[src/rtl/sseg_scan_driver.sv]
// Time-multiplexed 7-segment scan driver with frame-synchronous double-buffered value.
// Optional leading-zero blanking is enabled by defining SSEG_LZ_BLANK_EN.
module sseg_scan_driver #(
    parameter int N_DIGITS    = 8,
    parameter int REFRESH_DIV = 100000,
    parameter int GAP_CYCLES  = 1000
) (
    input  logic                    clk,
    input  logic                    rst_n,
    input  logic [4*N_DIGITS-1:0]   value,
    input  logic                    load,
    input  logic [N_DIGITS-1:0]     digit_en,
    output logic [6:0]              segments,
    output logic [N_DIGITS-1:0]     anodes,
    output logic                    frame_start,
    output logic [4*N_DIGITS-1:0]   shown_value
);

    localparam int CW = $clog2(REFRESH_DIV);
    localparam int IW = (N_DIGITS > 1) ? $clog2(N_DIGITS) : 1;
    localparam logic [CW-1:0] CNT_LAST  = CW'(REFRESH_DIV - 1);
    localparam logic [CW-1:0] DRIVE_END = CW'(REFRESH_DIV - GAP_CYCLES);
    localparam logic [CW-1:0] BOOT_LAST = CW'(GAP_CYCLES - 1);
    localparam logic [IW-1:0] IDX_LAST  = IW'(N_DIGITS - 1);

    typedef enum logic {
        ST_GAP,
        ST_DRIVE
    } state_t;

    state_t                   state_reg, state_next;
    logic [CW-1:0]            cnt_reg, cnt_next;
    logic [IW-1:0]            idx_reg, idx_next;
    logic                     boot_reg, boot_next;
    logic [4*N_DIGITS-1:0]    pending_reg, pending_next;
    logic                     pending_valid_reg, pending_valid_next;
    logic [4*N_DIGITS-1:0]    shown_reg, shown_next;
    logic [6:0]               segments_reg, segments_next;
    logic [N_DIGITS-1:0]      anodes_reg, anodes_next;
    logic                     frame_start_reg, frame_start_next;
    logic                     slot_start;
    logic                     frame_edge;
    logic                     blank;
    logic [3:0]               nib_next [N_DIGITS];

    function automatic logic [6:0] enc(input logic [3:0] nib);
        logic [6:0] seg;
        case (nib)
            4'h0: seg = 7'b0000001;
            4'h1: seg = 7'b1001111;
            4'h2: seg = 7'b0010010;
            4'h3: seg = 7'b0000110;
            4'h4: seg = 7'b1001100;
            4'h5: seg = 7'b0100100;
            4'h6: seg = 7'b0100000;
            4'h7: seg = 7'b0001111;
            4'h8: seg = 7'b0000000;
            4'h9: seg = 7'b0000100;
            4'hA: seg = 7'b0001000;
            4'hB: seg = 7'b1100000;
            4'hC: seg = 7'b0110001;
            4'hD: seg = 7'b1000010;
            4'hE: seg = 7'b0110000;
            default: seg = 7'b0111000;
        endcase
        return seg;
    endfunction

    generate
        for (genvar gi = 0; gi < N_DIGITS; gi++) begin : g_nib
            assign nib_next[gi] = shown_next[4*gi +: 4];
        end
    endgenerate

    // Slot timing: after reset a shortened boot slot of pure gap precedes digit 0.
    always_comb begin
        cnt_next   = cnt_reg + CW'(1);
        boot_next  = boot_reg;
        idx_next   = idx_reg;
        slot_start = 1'b0;
        if (boot_reg) begin
            if (cnt_reg == BOOT_LAST) begin
                cnt_next   = '0;
                boot_next  = 1'b0;
                slot_start = 1'b1;
            end
        end else if (cnt_reg == CNT_LAST) begin
            cnt_next   = '0;
            slot_start = 1'b1;
        end
        if (slot_start) begin
            idx_next = (idx_reg == IDX_LAST) ? '0 : idx_reg + IW'(1);
        end
        state_next = (!boot_next && cnt_next < DRIVE_END) ? ST_DRIVE : ST_GAP;
        frame_edge = slot_start && (idx_next == '0);
    end

    always_comb begin
        pending_next       = pending_reg;
        pending_valid_next = pending_valid_reg;
        shown_next         = shown_reg;
        if (frame_edge) begin
            if (load) begin
                shown_next = value;
            end else if (pending_valid_reg) begin
                shown_next = pending_reg;
            end
            pending_valid_next = 1'b0;
        end else if (load) begin
            pending_next       = value;
            pending_valid_next = 1'b1;
        end
    end

`ifdef SSEG_LZ_BLANK_EN
    logic [N_DIGITS-1:0] nz_next;
    generate
        for (genvar gi = 0; gi < N_DIGITS; gi++) begin : g_nz
            assign nz_next[gi] = |nib_next[gi];
        end
    endgenerate

    // Blank when no nonzero nibble sits at or above this digit; digit 0 always shows.
    always_comb begin
        logic higher_nz;
        higher_nz = 1'b0;
        for (int i = 0; i < N_DIGITS; i++) begin
            if (i >= int'(idx_next)) begin
                higher_nz = higher_nz | nz_next[i];
            end
        end
        blank = (idx_next != '0) && !higher_nz;
    end
`else
    assign blank = 1'b0;
`endif

    // Slot contents are fixed at slot start and held for the rest of DRIVE.
    always_comb begin
        anodes_next      = '1;
        segments_next    = 7'h7F;
        frame_start_next = frame_edge;
        if (state_next == ST_DRIVE) begin
            if (slot_start) begin
                if (!blank) begin
                    segments_next = enc(nib_next[idx_next]);
                    if (digit_en[idx_next]) begin
                        anodes_next[idx_next] = 1'b0;
                    end
                end
            end else if (state_reg == ST_DRIVE) begin
                anodes_next   = anodes_reg;
                segments_next = segments_reg;
            end
        end
    end

    always_ff @(posedge clk or negedge rst_n) begin
        if (!rst_n) begin
            state_reg         <= ST_GAP;
            cnt_reg           <= '0;
            idx_reg           <= IDX_LAST;
            boot_reg          <= 1'b1;
            pending_reg       <= '0;
            pending_valid_reg <= 1'b0;
            shown_reg         <= '0;
            segments_reg      <= 7'h7F;
            anodes_reg        <= '1;
            frame_start_reg   <= 1'b0;
        end else begin
            state_reg         <= state_next;
            cnt_reg           <= cnt_next;
            idx_reg           <= idx_next;
            boot_reg          <= boot_next;
            pending_reg       <= pending_next;
            pending_valid_reg <= pending_valid_next;
            shown_reg         <= shown_next;
            segments_reg      <= segments_next;
            anodes_reg        <= anodes_next;
            frame_start_reg   <= frame_start_next;
        end
    end

    assign segments    = segments_reg;
    assign anodes      = anodes_reg;
    assign frame_start = frame_start_reg;
    assign shown_value = shown_reg;

endmodule

[config.mk]
export PLATFORM = asap7
export DESIGN_NAME = sseg_scan_driver
export DESIGN_NICKNAME = d
export VERILOG_FILES = /design/src/rtl/sseg_scan_driver.sv
export SDC_FILE = /design/constraint.sdc
export NUM_CORES = 1
export LEC_CHECK = 0
export ABC_AREA = 1
export BUFFER_PORTS_ARGS = -buffer_cell BUFx2_ASAP7_75t_R
export CAP_MARGIN = 5
export CORE_MARGIN = 1.2
export CORE_UTILIZATION = 45
export CORNER = TC
export CTS_BUF_LIST = BUFx2_ASAP7_75t_R BUFx4_ASAP7_75t_R BUFx8_ASAP7_75t_R
export CTS_CLUSTER_DIAMETER = 5
export CTS_CLUSTER_SIZE = 24
export DETAILED_ROUTE_END_ITERATION = 12
export PLACE_DENSITY = 0.65
export SLEW_MARGIN = 10
export SYNTH_ARGS = -nofsm -noshare
export SYNTH_HDL_FRONTEND = slang
export SYNTH_SLANG_ARGS = --single-unit
[constraint.sdc]
# times in ps, capacitances in fF
create_clock -name clk -period 483 [get_ports clk]
set_input_delay 24.15 -clock clk [delete_from_list [all_inputs] [get_ports clk]]
set_output_delay 24.15 -clock clk [all_outputs]
set_load 5 [all_outputs]
==> run_results.csv, run 1 <==
group,metric,value,unit
place,place_congestion,0.5633,
timing,rsz0062_at_grt,"true",
routing,wl_per_cell,1.847,um
synthesis,yosysSeqAreaShare,0.3640,
power,p_leak,0.1214,uW
floorplan,die_width,17.84,um
layout,fin_cells,1245,
floorplan,die_h,17.84,um
grt,grt_pass1_wl,3713,um
synthesis,synth_area,107.3,sq um
timing,setup_violations,0,
worst_setup_path,required,534,ps
synthesis,avgSynthCellArea,0.1313,sq um
clocking,clkTransAtPathRegs,35,ps
worst_setup_path,cp-start-kind,"flip-flop",
outcome,status,"completed",
worst_setup_path,crit_top_cell,"AOI21x1",
layout,num_antenna_cells,0,
grt,top_usage_layer,"M2",
power,ir_drop,0.001317,V
synthesis,async_reset_ff_frac,1.000,
layout,multi_input_area,58.01,sq um
routing,vias,8114,
timing,worstMarginPinSlew,216.9,ps
grt,grt_use_m4,0.01577,
layout,nNetsFinal,1171,
worst_setup_path,cp-end-kind,"flip-flop",
clocking,cts_max_level,3,
synthesis,synth_top_area_frac,0.3640,
layout,register_area,39.05,sq um
timing,hold_viol,0,
layout,fillers,1262,
floorplan,io_pins,91,
worst_setup_path,critical-path-max-stage-delay,81,ps
routing,ant_nets,0,
power,power,420.3,uW
synthesis,yosysWarningCount,1,
routing,drc,0,
min_path,hold_path_class,"primary input to flip-flop",
routing,drt_iter0_markers,136,
routing,dr.pass1.iters,4,
worst_setup_path,crit_fanout,7,
clocking,worstSkewPairLatency,70,ps
synthesis,ys_seq_elements,103,
routing,viasPerCell,6.517,
worst_setup_path,path_class,"flip-flop to flip-flop",
synthesis,synthTopCellsByCount,"INVx1 (126), DFFASRHQNx1 (103), NAND2x1 (87)",
synthesis,syn_inst,817,
timing,clock_skew,6.769,ps
clocking,cts_tree,"built",
floorplan,start_util,0.4610,
layout,area_delta_synth_final,24.39,%
floorplan,coreArea,232.7,sq um
timing,finalMaxSlewViolations,0,
routing,routed_wl,2300,um
grt,overflow,0,
worst_setup_path,path_cells,"AND2x2 > NAND2x1 > NOR3x1 > AOI21x1 > BUFx3 > NOR3x2 > XOR2x2 > BUFx6f > OAI21x1 > AOI21x1 > NOR2x2 > NAND2x2 > INVx1 > OAI21x1 > NAND2x1 > AOI21x1",
floorplan,placementRows,56,
timing,fin_crit_sh,0.9654,
synthesis,synth-main-ff-cell,"DFFASRHQNx1",
clocking,numCtsBuffers,9,
floorplan,dieArea,318.2,sq um
grt,track_usage,0.08866,
clocking,cts_root_buffer,"BUFx4",
synthesis,post-synth-top-area-cell,"DFFASRHQNx1",
synthesis,ys_top_cells_by_area,"DFFASRHQNx1 (36%), AOI21x1 (9.1%), NAND2x1 (7.1%)",
layout,drive_gt1_frac,0.3186,
layout,post-route-util,0.5734,
place,dp_hpwl,1668,um
worst_setup_path,worstPathArrival,518,ps
synthesis,yosysUniqueCellTypes,34,
worst_setup_path,slowest_stage,"DFFASRHQNx1",
grt,grt_pass1_vias,7269,
timing,fmax,2145,MHz
grt,grt_max_degree,60,
power,p_per_area,3150,nW/um^2
timing,fin_crit,466.3,ps
timing,whs,4.236,ps
place,dp.cells,1144,
timing,tns,0,ps
grt,m2_usage,0.2308,
clocking,clockBufferDepth,2,
place,portBuffers,90,
timing,slew_headroom,0.3222,
grt,m3_usage,0.1673,
clocking,clock_sinks,103,
flow_run,cap_violations,0,
synthesis,yosysMostFrequentCell,"INVx1",
cells in the final DEF (no fill, tap or decap), types with 14 or more instances in the layout:
| master | count |
|---|---|
| BUFx2 | 154 |
| INVx1 | 123 |
| DFFASRHQNx1 | 103 |
| TIEHIx1 | 103 |
| NAND2x1 | 84 |
| AOI21x1 | 84 |
| BUFx3 | 72 |
| NOR2x1 | 60 |
| OAI21x1 | 60 |
| AO21x1 | 57 |
| AND2x2 | 37 |
| NAND3x1 | 37 |
| AND3x1 | 25 |
| OA21x2 | 25 |
| BUFx6f | 14 |
path summary, 6_finish.rpt:
kind,end,cells after the start,slack (ps),startpoint
setup / recovery,segments[1]$_DFFE_PN1P_,16,17,cnt_reg[13]$_DFF_PN0_
hold reg to reg,anodes[7]$_DFFE_PN1P_,1,56,anodes[7]$_DFFE_PN1P_
min in group asynchronous,cnt_reg[10]$_DFF_PN0_,3,15,rst_n
hold / removal,pending_reg[7]$_DFFE_PN0P_,4,4,value[7]
setup reg to reg,segments[1]$_DFFE_PN1P_,16,17,cnt_reg[13]$_DFF_PN0_
max in group asynchronous,pending_reg[10]$_DFFE_PN0P_,4,349,rst_n
final cells by class:
type,count,area share
Clock buffer,9,0.006884
Tap cell,112,0.02448
Tie cell,103,0.03377
Inverter,131,0.04437
Clock inverter,7,0.01060
Sequential cell,103,0.2926
Multi-Input combinational cell,536,0.4348
Timing Repair Buffer,244,0.1524
stage by stage:
step           setup slack [ps]  cell area, sq um
2_1_floorplan             3.284             111.7
3_3_place_gp              6.654             123.8
3_5_place_dp             -3.517             123.8
4_1_cts                  0.8587             130.9
5_1_grt                  -3.033             133.4
6_report                  16.73             133.4
where the power goes:
| part | switching, uW | leakage [uW] | internal (uW) | total, uW |
|---|---|---|---|---|
| clock | 101 | 0.00205 | 44.4 | 145 |
| sequential | 4.03 | 0.0193 | 204 | 208 |
| combinational | 34.1 | 0.100 | 33.3 | 67.4 |
| total | 139 | 0.121 | 281 | 420 |
cells by family after synthesis:
kind of cell / count (synthesis) / synth area share
XOR/XNOR: 10 / 0.01495
flip-flops: 103 / 0.3640
AND/OR/NAND/NOR: 281 / 0.2721
buffers and inverters: 177 / 0.09691
AO/OA/AOI/OAI: 245 / 0.2516
other: 1 / 0.0004078
critical path: cells and delay by family (launching register included):
family / cells / cell delay, ps
AOI/OAI and AO/OA: 5 / 82
xor gates and xnor gates: 1 / 57
buffers and inverters: 3 / 71
DFF: 1 / 81
and+or+nand+nor: 7 / 153
what timing repair did:
item | in CTS | in global routing
gates cloned | 0 | 1
setup buffers | 1 | 18
pin swaps | 0 | 16
endpoints found under the hold margin | 71 | 3
hold buffers | 64 | 1
setup endpoints to repair | 4 | 13
resized for setup | 0 | 15
per-layer routing:
layer  wire (um)  vias up
M6             0        0
M4           194       56
M7             0        -
M2           965     4454
M5            59        0
M1             -     3156
M3          1080      448
Power figures use the tool's default switching activity.
==> inputs of run 2 (changes only) <==
SETUP_SLACK_MARGIN = 20.0   (was default)
==> run 2 against run 1 <==
- first-iteration DRC count is 25% lower
- hold slack better by 0.61 ps
- via count is 2.0% higher
- clock power is 7% lower
- fmax is 1.1% higher
- register-to-register slack better by 5 ps
- cell count is 1.3% higher
==> run_results.csv, run 2 (synthesis results as in run 1) <==
group,metric,value,unit
floorplan,placementRows,56,
layout,drive_gt1_frac,0.3316,
timing,worst_slack,22.01,ps
worst_setup_path,required,534,ps
timing,worstMarginPinSlew,140.7,ps
layout,post-route-util,0.5804,
grt,grt_max_degree,47,
timing,clock_skew,6.176,ps
timing,slew_headroom,0.5602,
clocking,clock_sinks,103,
worst_setup_path,startpoint,"cnt_reg[0]$_DFF_PN0_",
timing,fin_crit,461.0,ps
power,ir_drop,0.001866,V
worst_setup_path,cp-end-kind,"flip-flop",
grt,overflow,0,
grt,track_usage,0.08873,
routing,vias,8279,
outcome,status,"completed",
routing,dr_wl_m4,187,um
worst_setup_path,crit_fanout,6,
layout,final_cell_mix,"BUFx2 (160), INVx1 (121), DFFASRHQNx1 (103), TIEHIx1 (103), AOI21x1 (84)",
floorplan,dieArea,318.2,sq um
worst_setup_path,rr_endpoint,"segments[5]$_DFFE_PN1P_",
clocking,cts_max_level,3,
layout,nNetsFinal,1187,
floorplan,die_h,17.84,um
place,dp_slack,-1.192,ps
grt,grt_pass1_vias,7448,
place,portBuffers,90,
clocking,worstSkewPairLatency,70,ps
routing,dr.pass1.iters,4,
routing,ant_nets,0,
timing,finalMaxSlewViolations,0,
timing,hold_viol,0,
worst_setup_path,r2r-start,"cnt_reg[0]$_DFF_PN0_",
timing,fin_crit_sh,0.9544,
floorplan,die_width,17.84,um
worst_setup_path,crit_end,"segments[5]$_DFFE_PN1P_",
routing,m3WireLength,1137,um
clocking,numCtsBuffers,9,
worst_setup_path,worstPathArrival,512,ps
worst_setup_path,r2r_cells,16,
timing,setup_violations,0,
routing,drc,0,
floorplan,start_util,0.4610,
clocking,cts_root_buffer,"BUFx4",
layout,num_antenna_cells,0,
clocking,cts_tree,"built",
layout,area_delta_synth_final,25.91,%
min_path,hold_path_class,"primary input to flip-flop",
flow_run,cap_violations,0,
power,p_leak,0.1268,uW
grt,grt_pass1_wl,3728,um
worst_setup_path,r2r_slack,22,ps
clocking,clockBufferDepth,2,
routing,routed_wl,2371,um
power,power,411.6,uW
worst_setup_path,cp-start-kind,"flip-flop",
timing,rsz0062_at_grt,"true",
worst_setup_path,path_class,"flip-flop to flip-flop",
routing,drt_iter0_markers,102,
routing,wl_m2,991,um
routing,viasPerCell,6.565,
power,p_per_area,3047,nW/um^2
routing,wl_per_cell,1.880,um
floorplan,io_pins,91,
timing,fmax,2169,MHz
place,place_congestion,0.5774,
place,dp_hpwl,1684,um
layout,layout_commonest_cell,"BUFx2",
clocking,clkTransAtPathRegs,32,ps
floorplan,coreArea,232.7,sq um
[run 2: cell type report]
| type | count | area (sq um) |
|---|---|---|
| inverters | 131 | 6.007 |
| clock buffers | 10 | 0.9914 |
| repair buffers | 259 | 22.26 |
| well taps | 112 | 3.266 |
| tie cells | 103 | 4.505 |
| flip-flops and latches | 103 | 39.05 |
| multi-input cells | 537 | 58.42 |
| fillers | 1296 | 97.64 |
| clock inverters | 6 | 0.5540 |
[run 2: where the power goes]
group          leakage (uW)  switching, uW  internal, uW
combinational         0.106           34.3          33.9
sequential           0.0193           4.02           204
clock               0.00181           92.7          42.7
total                 0.127            131           280
[run 2: metrics by stage]
stage | instances | setup TNS, ps | instance area (sq um) | hold WS [ps]
global route | 1261 | 0 | 135.1 | 0.08897
floorplan | 919 | 0 | 111.9 | -2.518
detailed placement | 1126 | -2.548 | 122.3 | 44.20
global placement | 1126 | 0 | 122.3 | 44.47
CTS | 1230 | 0 | 131.5 | 0.1970
finish | 1261 | 0 | 135.1 | 4.847
[run 2: how the worst min path moves through the flow]
stage,endpoint,depth (start not counted),slack (ps),startpoint
3_3_place_gp,cnt_reg[14]$_DFF_PN0_,1,44,rst_n
5_1_grt,pending_reg[15]$_DFFE_PN0P_,4,0.09,value[15]
3_5_place_dp,cnt_reg[14]$_DFF_PN0_,1,44,rst_n
6_report,pending_reg[24]$_DFFE_PN0P_,4,5,value[24]
2_1_floorplan,anodes[0]$_DFFE_PN1P_,0,-3,rst_n
4_1_cts,pending_reg[9]$_DFFE_PN0P_,4,0.2,value[9]
[run 2: timing repair]
action,4_1_cts,5_1_grt
hold buffers,66,4
pin swaps,8,22
cloned,1,3
resized for setup,14,16
endpoints found under the setup margin,8,14
setup buffers,21,24
endpoints found under the hold margin,62,4
[run 2: worst max-delay path, stage by stage, from the launching register on]
cell	delay [ps]
DFFASRHQNx1	73
NOR2x2	27
NAND2x2	21
NOR3x1	16
AOI21x1	23
BUFx3	31
NOR3x2	21
XOR2x2	52
BUFx6f	27
BUFx6f	18
AOI21x1	9
OAI21x1	19
NAND2x2	22
AOI21x1	29
BUFx3	26
NAND3x1	11
AOI21x1	12
[run 2: per-layer routing]
metal | vias up | GRT usage
M1 | 3189 | -
M2 | 4594 | 0.2240
M3 | 433 | 0.1727
M4 | 61 | 0.01857
M5 | 2 | 0.01897
M6 | 0 | 0
M7 | - | 0
==> inputs of run 3 (changes only) <==
PLACE_DENSITY = 0.68   (was 0.65)
SKIP_LAST_GASP = 1   (was default)
==> run 3 against run 2 <==
- clock skew up 0.43 ps
- critical endpoint is now segments[2]$_DFFE_PN1P_
- largest power group unchanged
- sequential power about the same
- global-route usage down 0.18 points
- fmax up 0.92%
- first-iteration DRC count up 32%
- design area down 1.8%
==> run_results.csv, run 3 (synthesis results as in run 1) <==
group,metric,value,unit
outcome,status,"completed",
place,portBuffers,90,
layout,fillers,1249,
routing,routed_wl,2281,um
power,switching_power,126.4,uW
routing,drt_iter0_markers,135,
floorplan,coreArea,232.7,sq um
place,dp.cells,1129,
power,p_int,275.8,uW
timing,fmax,2189,MHz
grt,track_usage,0.08696,
layout,layout_commonest_cell,"BUFx2",
worst_setup_path,path_class,"flip-flop to flip-flop",
routing,drc,0,
timing,clock_skew,6.609,ps
clocking,numCtsBuffers,9,
grt,grt_pass1_vias,7244,
routing,wl_per_cell,1.850,um
power,p_seq_frac,0.517,
layout,fin_cells,1233,
grt,grt_max_degree,62,
flow_run,cap_violations,0,
power,ir_drop,0.001161,V
timing,fin_crit_sh,0.9457,
floorplan,dieArea,318.2,sq um
floorplan,io_pins,91,
timing,fin_crit,456.8,ps
timing,rsz0062_at_grt,"true",
floorplan,die_width,17.84,um
power,p_per_area,3035,nW/um^2
layout,area_delta_synth_final,23.58,%
floorplan,die_h,17.84,um
power,p_leak,0.1214,uW
worst_setup_path,cp-start-kind,"flip-flop",
power,power,402.3,uW
clocking,cts_root_buffer,"BUFx4",
grt,grt_pass1_wl,3652,um
place,dp_slack,4.765,ps
timing,worst_slack,26.22,ps
power,switching_share,0.3141,
layout,multi_input_area,58.64,sq um
layout,post-route-util,0.5697,
clocking,cts_tree,"built",
timing,tns,0,ps
timing,setup_violations,0,
power,clock_power_share,0.316,
clocking,clockBufferDepth,2,
routing,ant_nets,0,
place,place_congestion,0.5699,
timing,hold_viol,0,
layout,register_area,39.05,sq um
layout,drive_gt1_frac,0.3211,
worst_setup_path,required,532,ps
place,dp_hpwl,1697,um
routing,dr.pass1.iters,4,
timing,slew_headroom,0.2401,
layout,nNetsFinal,1160,
worst_setup_path,worstPathArrival,506,ps
worst_setup_path,crit_fanout,28,
clocking,clock_sinks,103,
layout,num_antenna_cells,0,
clocking,cts_max_level,3,
power,pwr-share-comb,0.166,
timing,worstMarginPinSlew,243.2,ps
clocking,clkTransAtPathRegs,29,ps
routing,viasPerCell,6.574,
routing,vias,8106,
floorplan,placementRows,56,
worst_setup_path,cp-end-kind,"flip-flop",
layout,final_cell_mix,"BUFx2 (149), INVx1 (120), DFFASRHQNx1 (103), TIEHIx1 (103), AOI21x1 (84)",
clocking,worstSkewPairLatency,69,ps
min_path,hold_path_class,"primary input to async pin",
floorplan,start_util,0.4610,
timing,finalMaxSlewViolations,0,
grt,overflow,0,
[run 3: changes by cell type in the layout (fill, tap and decap cells not counted), moves of 4 or more]
cell	delta
INVx2	+4
INVx4	-4
BUFx3	-15
BUFx2	-11
[run 3: metal layers]
layer	track usage	routed length, um	up-vias
M1	-	-	3131
M3	0.1644	1079	448
M2	0.2262	944	4473
M6	0	0	0
M5	0.01959	55	0
M7	0	0	-
M4	0.01675	201	54
[run 3: area by class of cell]
type	instances	area share
clock inverter	6	0.003410
timing repair buffer	233	0.1490
tie	103	0.03399
clock buffer	9	0.006929
inverter	131	0.04509
multi-input combinational	536	0.4424
sequential	103	0.2945
tap	112	0.02464
[run 3: power groups by stage]
stage | Sequential [uW] | Clock [uW] | Combinational, uW
after detailed placement | 215 | 0 | 58.2
final | 208 | 127 | 66.9
after floorplan | 214 | 0 | 43.1
after global routing | 208 | 135 | 70.9
after CTS | 208 | 129 | 65.5
after global placement | 215 | 0 | 58.0
[run 3: worst max-delay path, stage by stage (launching register included)]
cell	delay (ps)
DFFASRHQNx1	68
BUFx3	29
NAND3x2	18
NOR3x1	22
AOI21x1	27
NOR2x2	27
BUFx6f	34
AOI21x1	22
INVx1	16
AOI21x1	20
INVx1	14
AOI21x1	15
OAI21x1	15
NAND2x2	28
NOR2x2	19
OR3x1	33
AOI21x1	12
[run 3: per-stage QoR]
| stage | hold slack, ps | instance area [sq um] |
|---|---|---|
| floorplan | -2.518 | 111.9 |
| global placement | 52.62 | 122.8 |
| detailed placement | 52.59 | 122.8 |
| CTS | 0.07221 | 129.3 |
| global route | 0.3565 | 132.6 |
| finish | 0.05682 | 132.6 |
[run 3: path summary, 6_finish.rpt]
kind | slack [ps] | end | start | cells after the start
setup / recovery | 26 | segments[2]$_DFFE_PN1P_ | cnt_reg[3]$_DFF_PN0_ | 16
hold / removal | 0.06 | cnt_reg[15]$_DFF_PN0_ | rst_n | 2
setup reg to reg | 26 | segments[2]$_DFFE_PN1P_ | cnt_reg[3]$_DFF_PN0_ | 16
hold reg to reg | 57 | anodes[4]$_DFFE_PN1P_ | anodes[4]$_DFFE_PN1P_ | 1
max in group asynchronous | 366 | pending_reg[9]$_DFFE_PN0P_ | rst_n | 3
min in group clk | 0.8 | pending_reg[12]$_DFFE_PN0P_ | value[12] | 4
[run 3: what timing repair did]
item / 4_1_cts / 5_1_grt
resized for setup: 3 / 23
hold buffers: 53 / 7
endpoints found under the hold margin: 69 / 7
pin swaps: 7 / 15
endpoints found under the setup margin: 14 / 15
setup buffers: 12 / 17
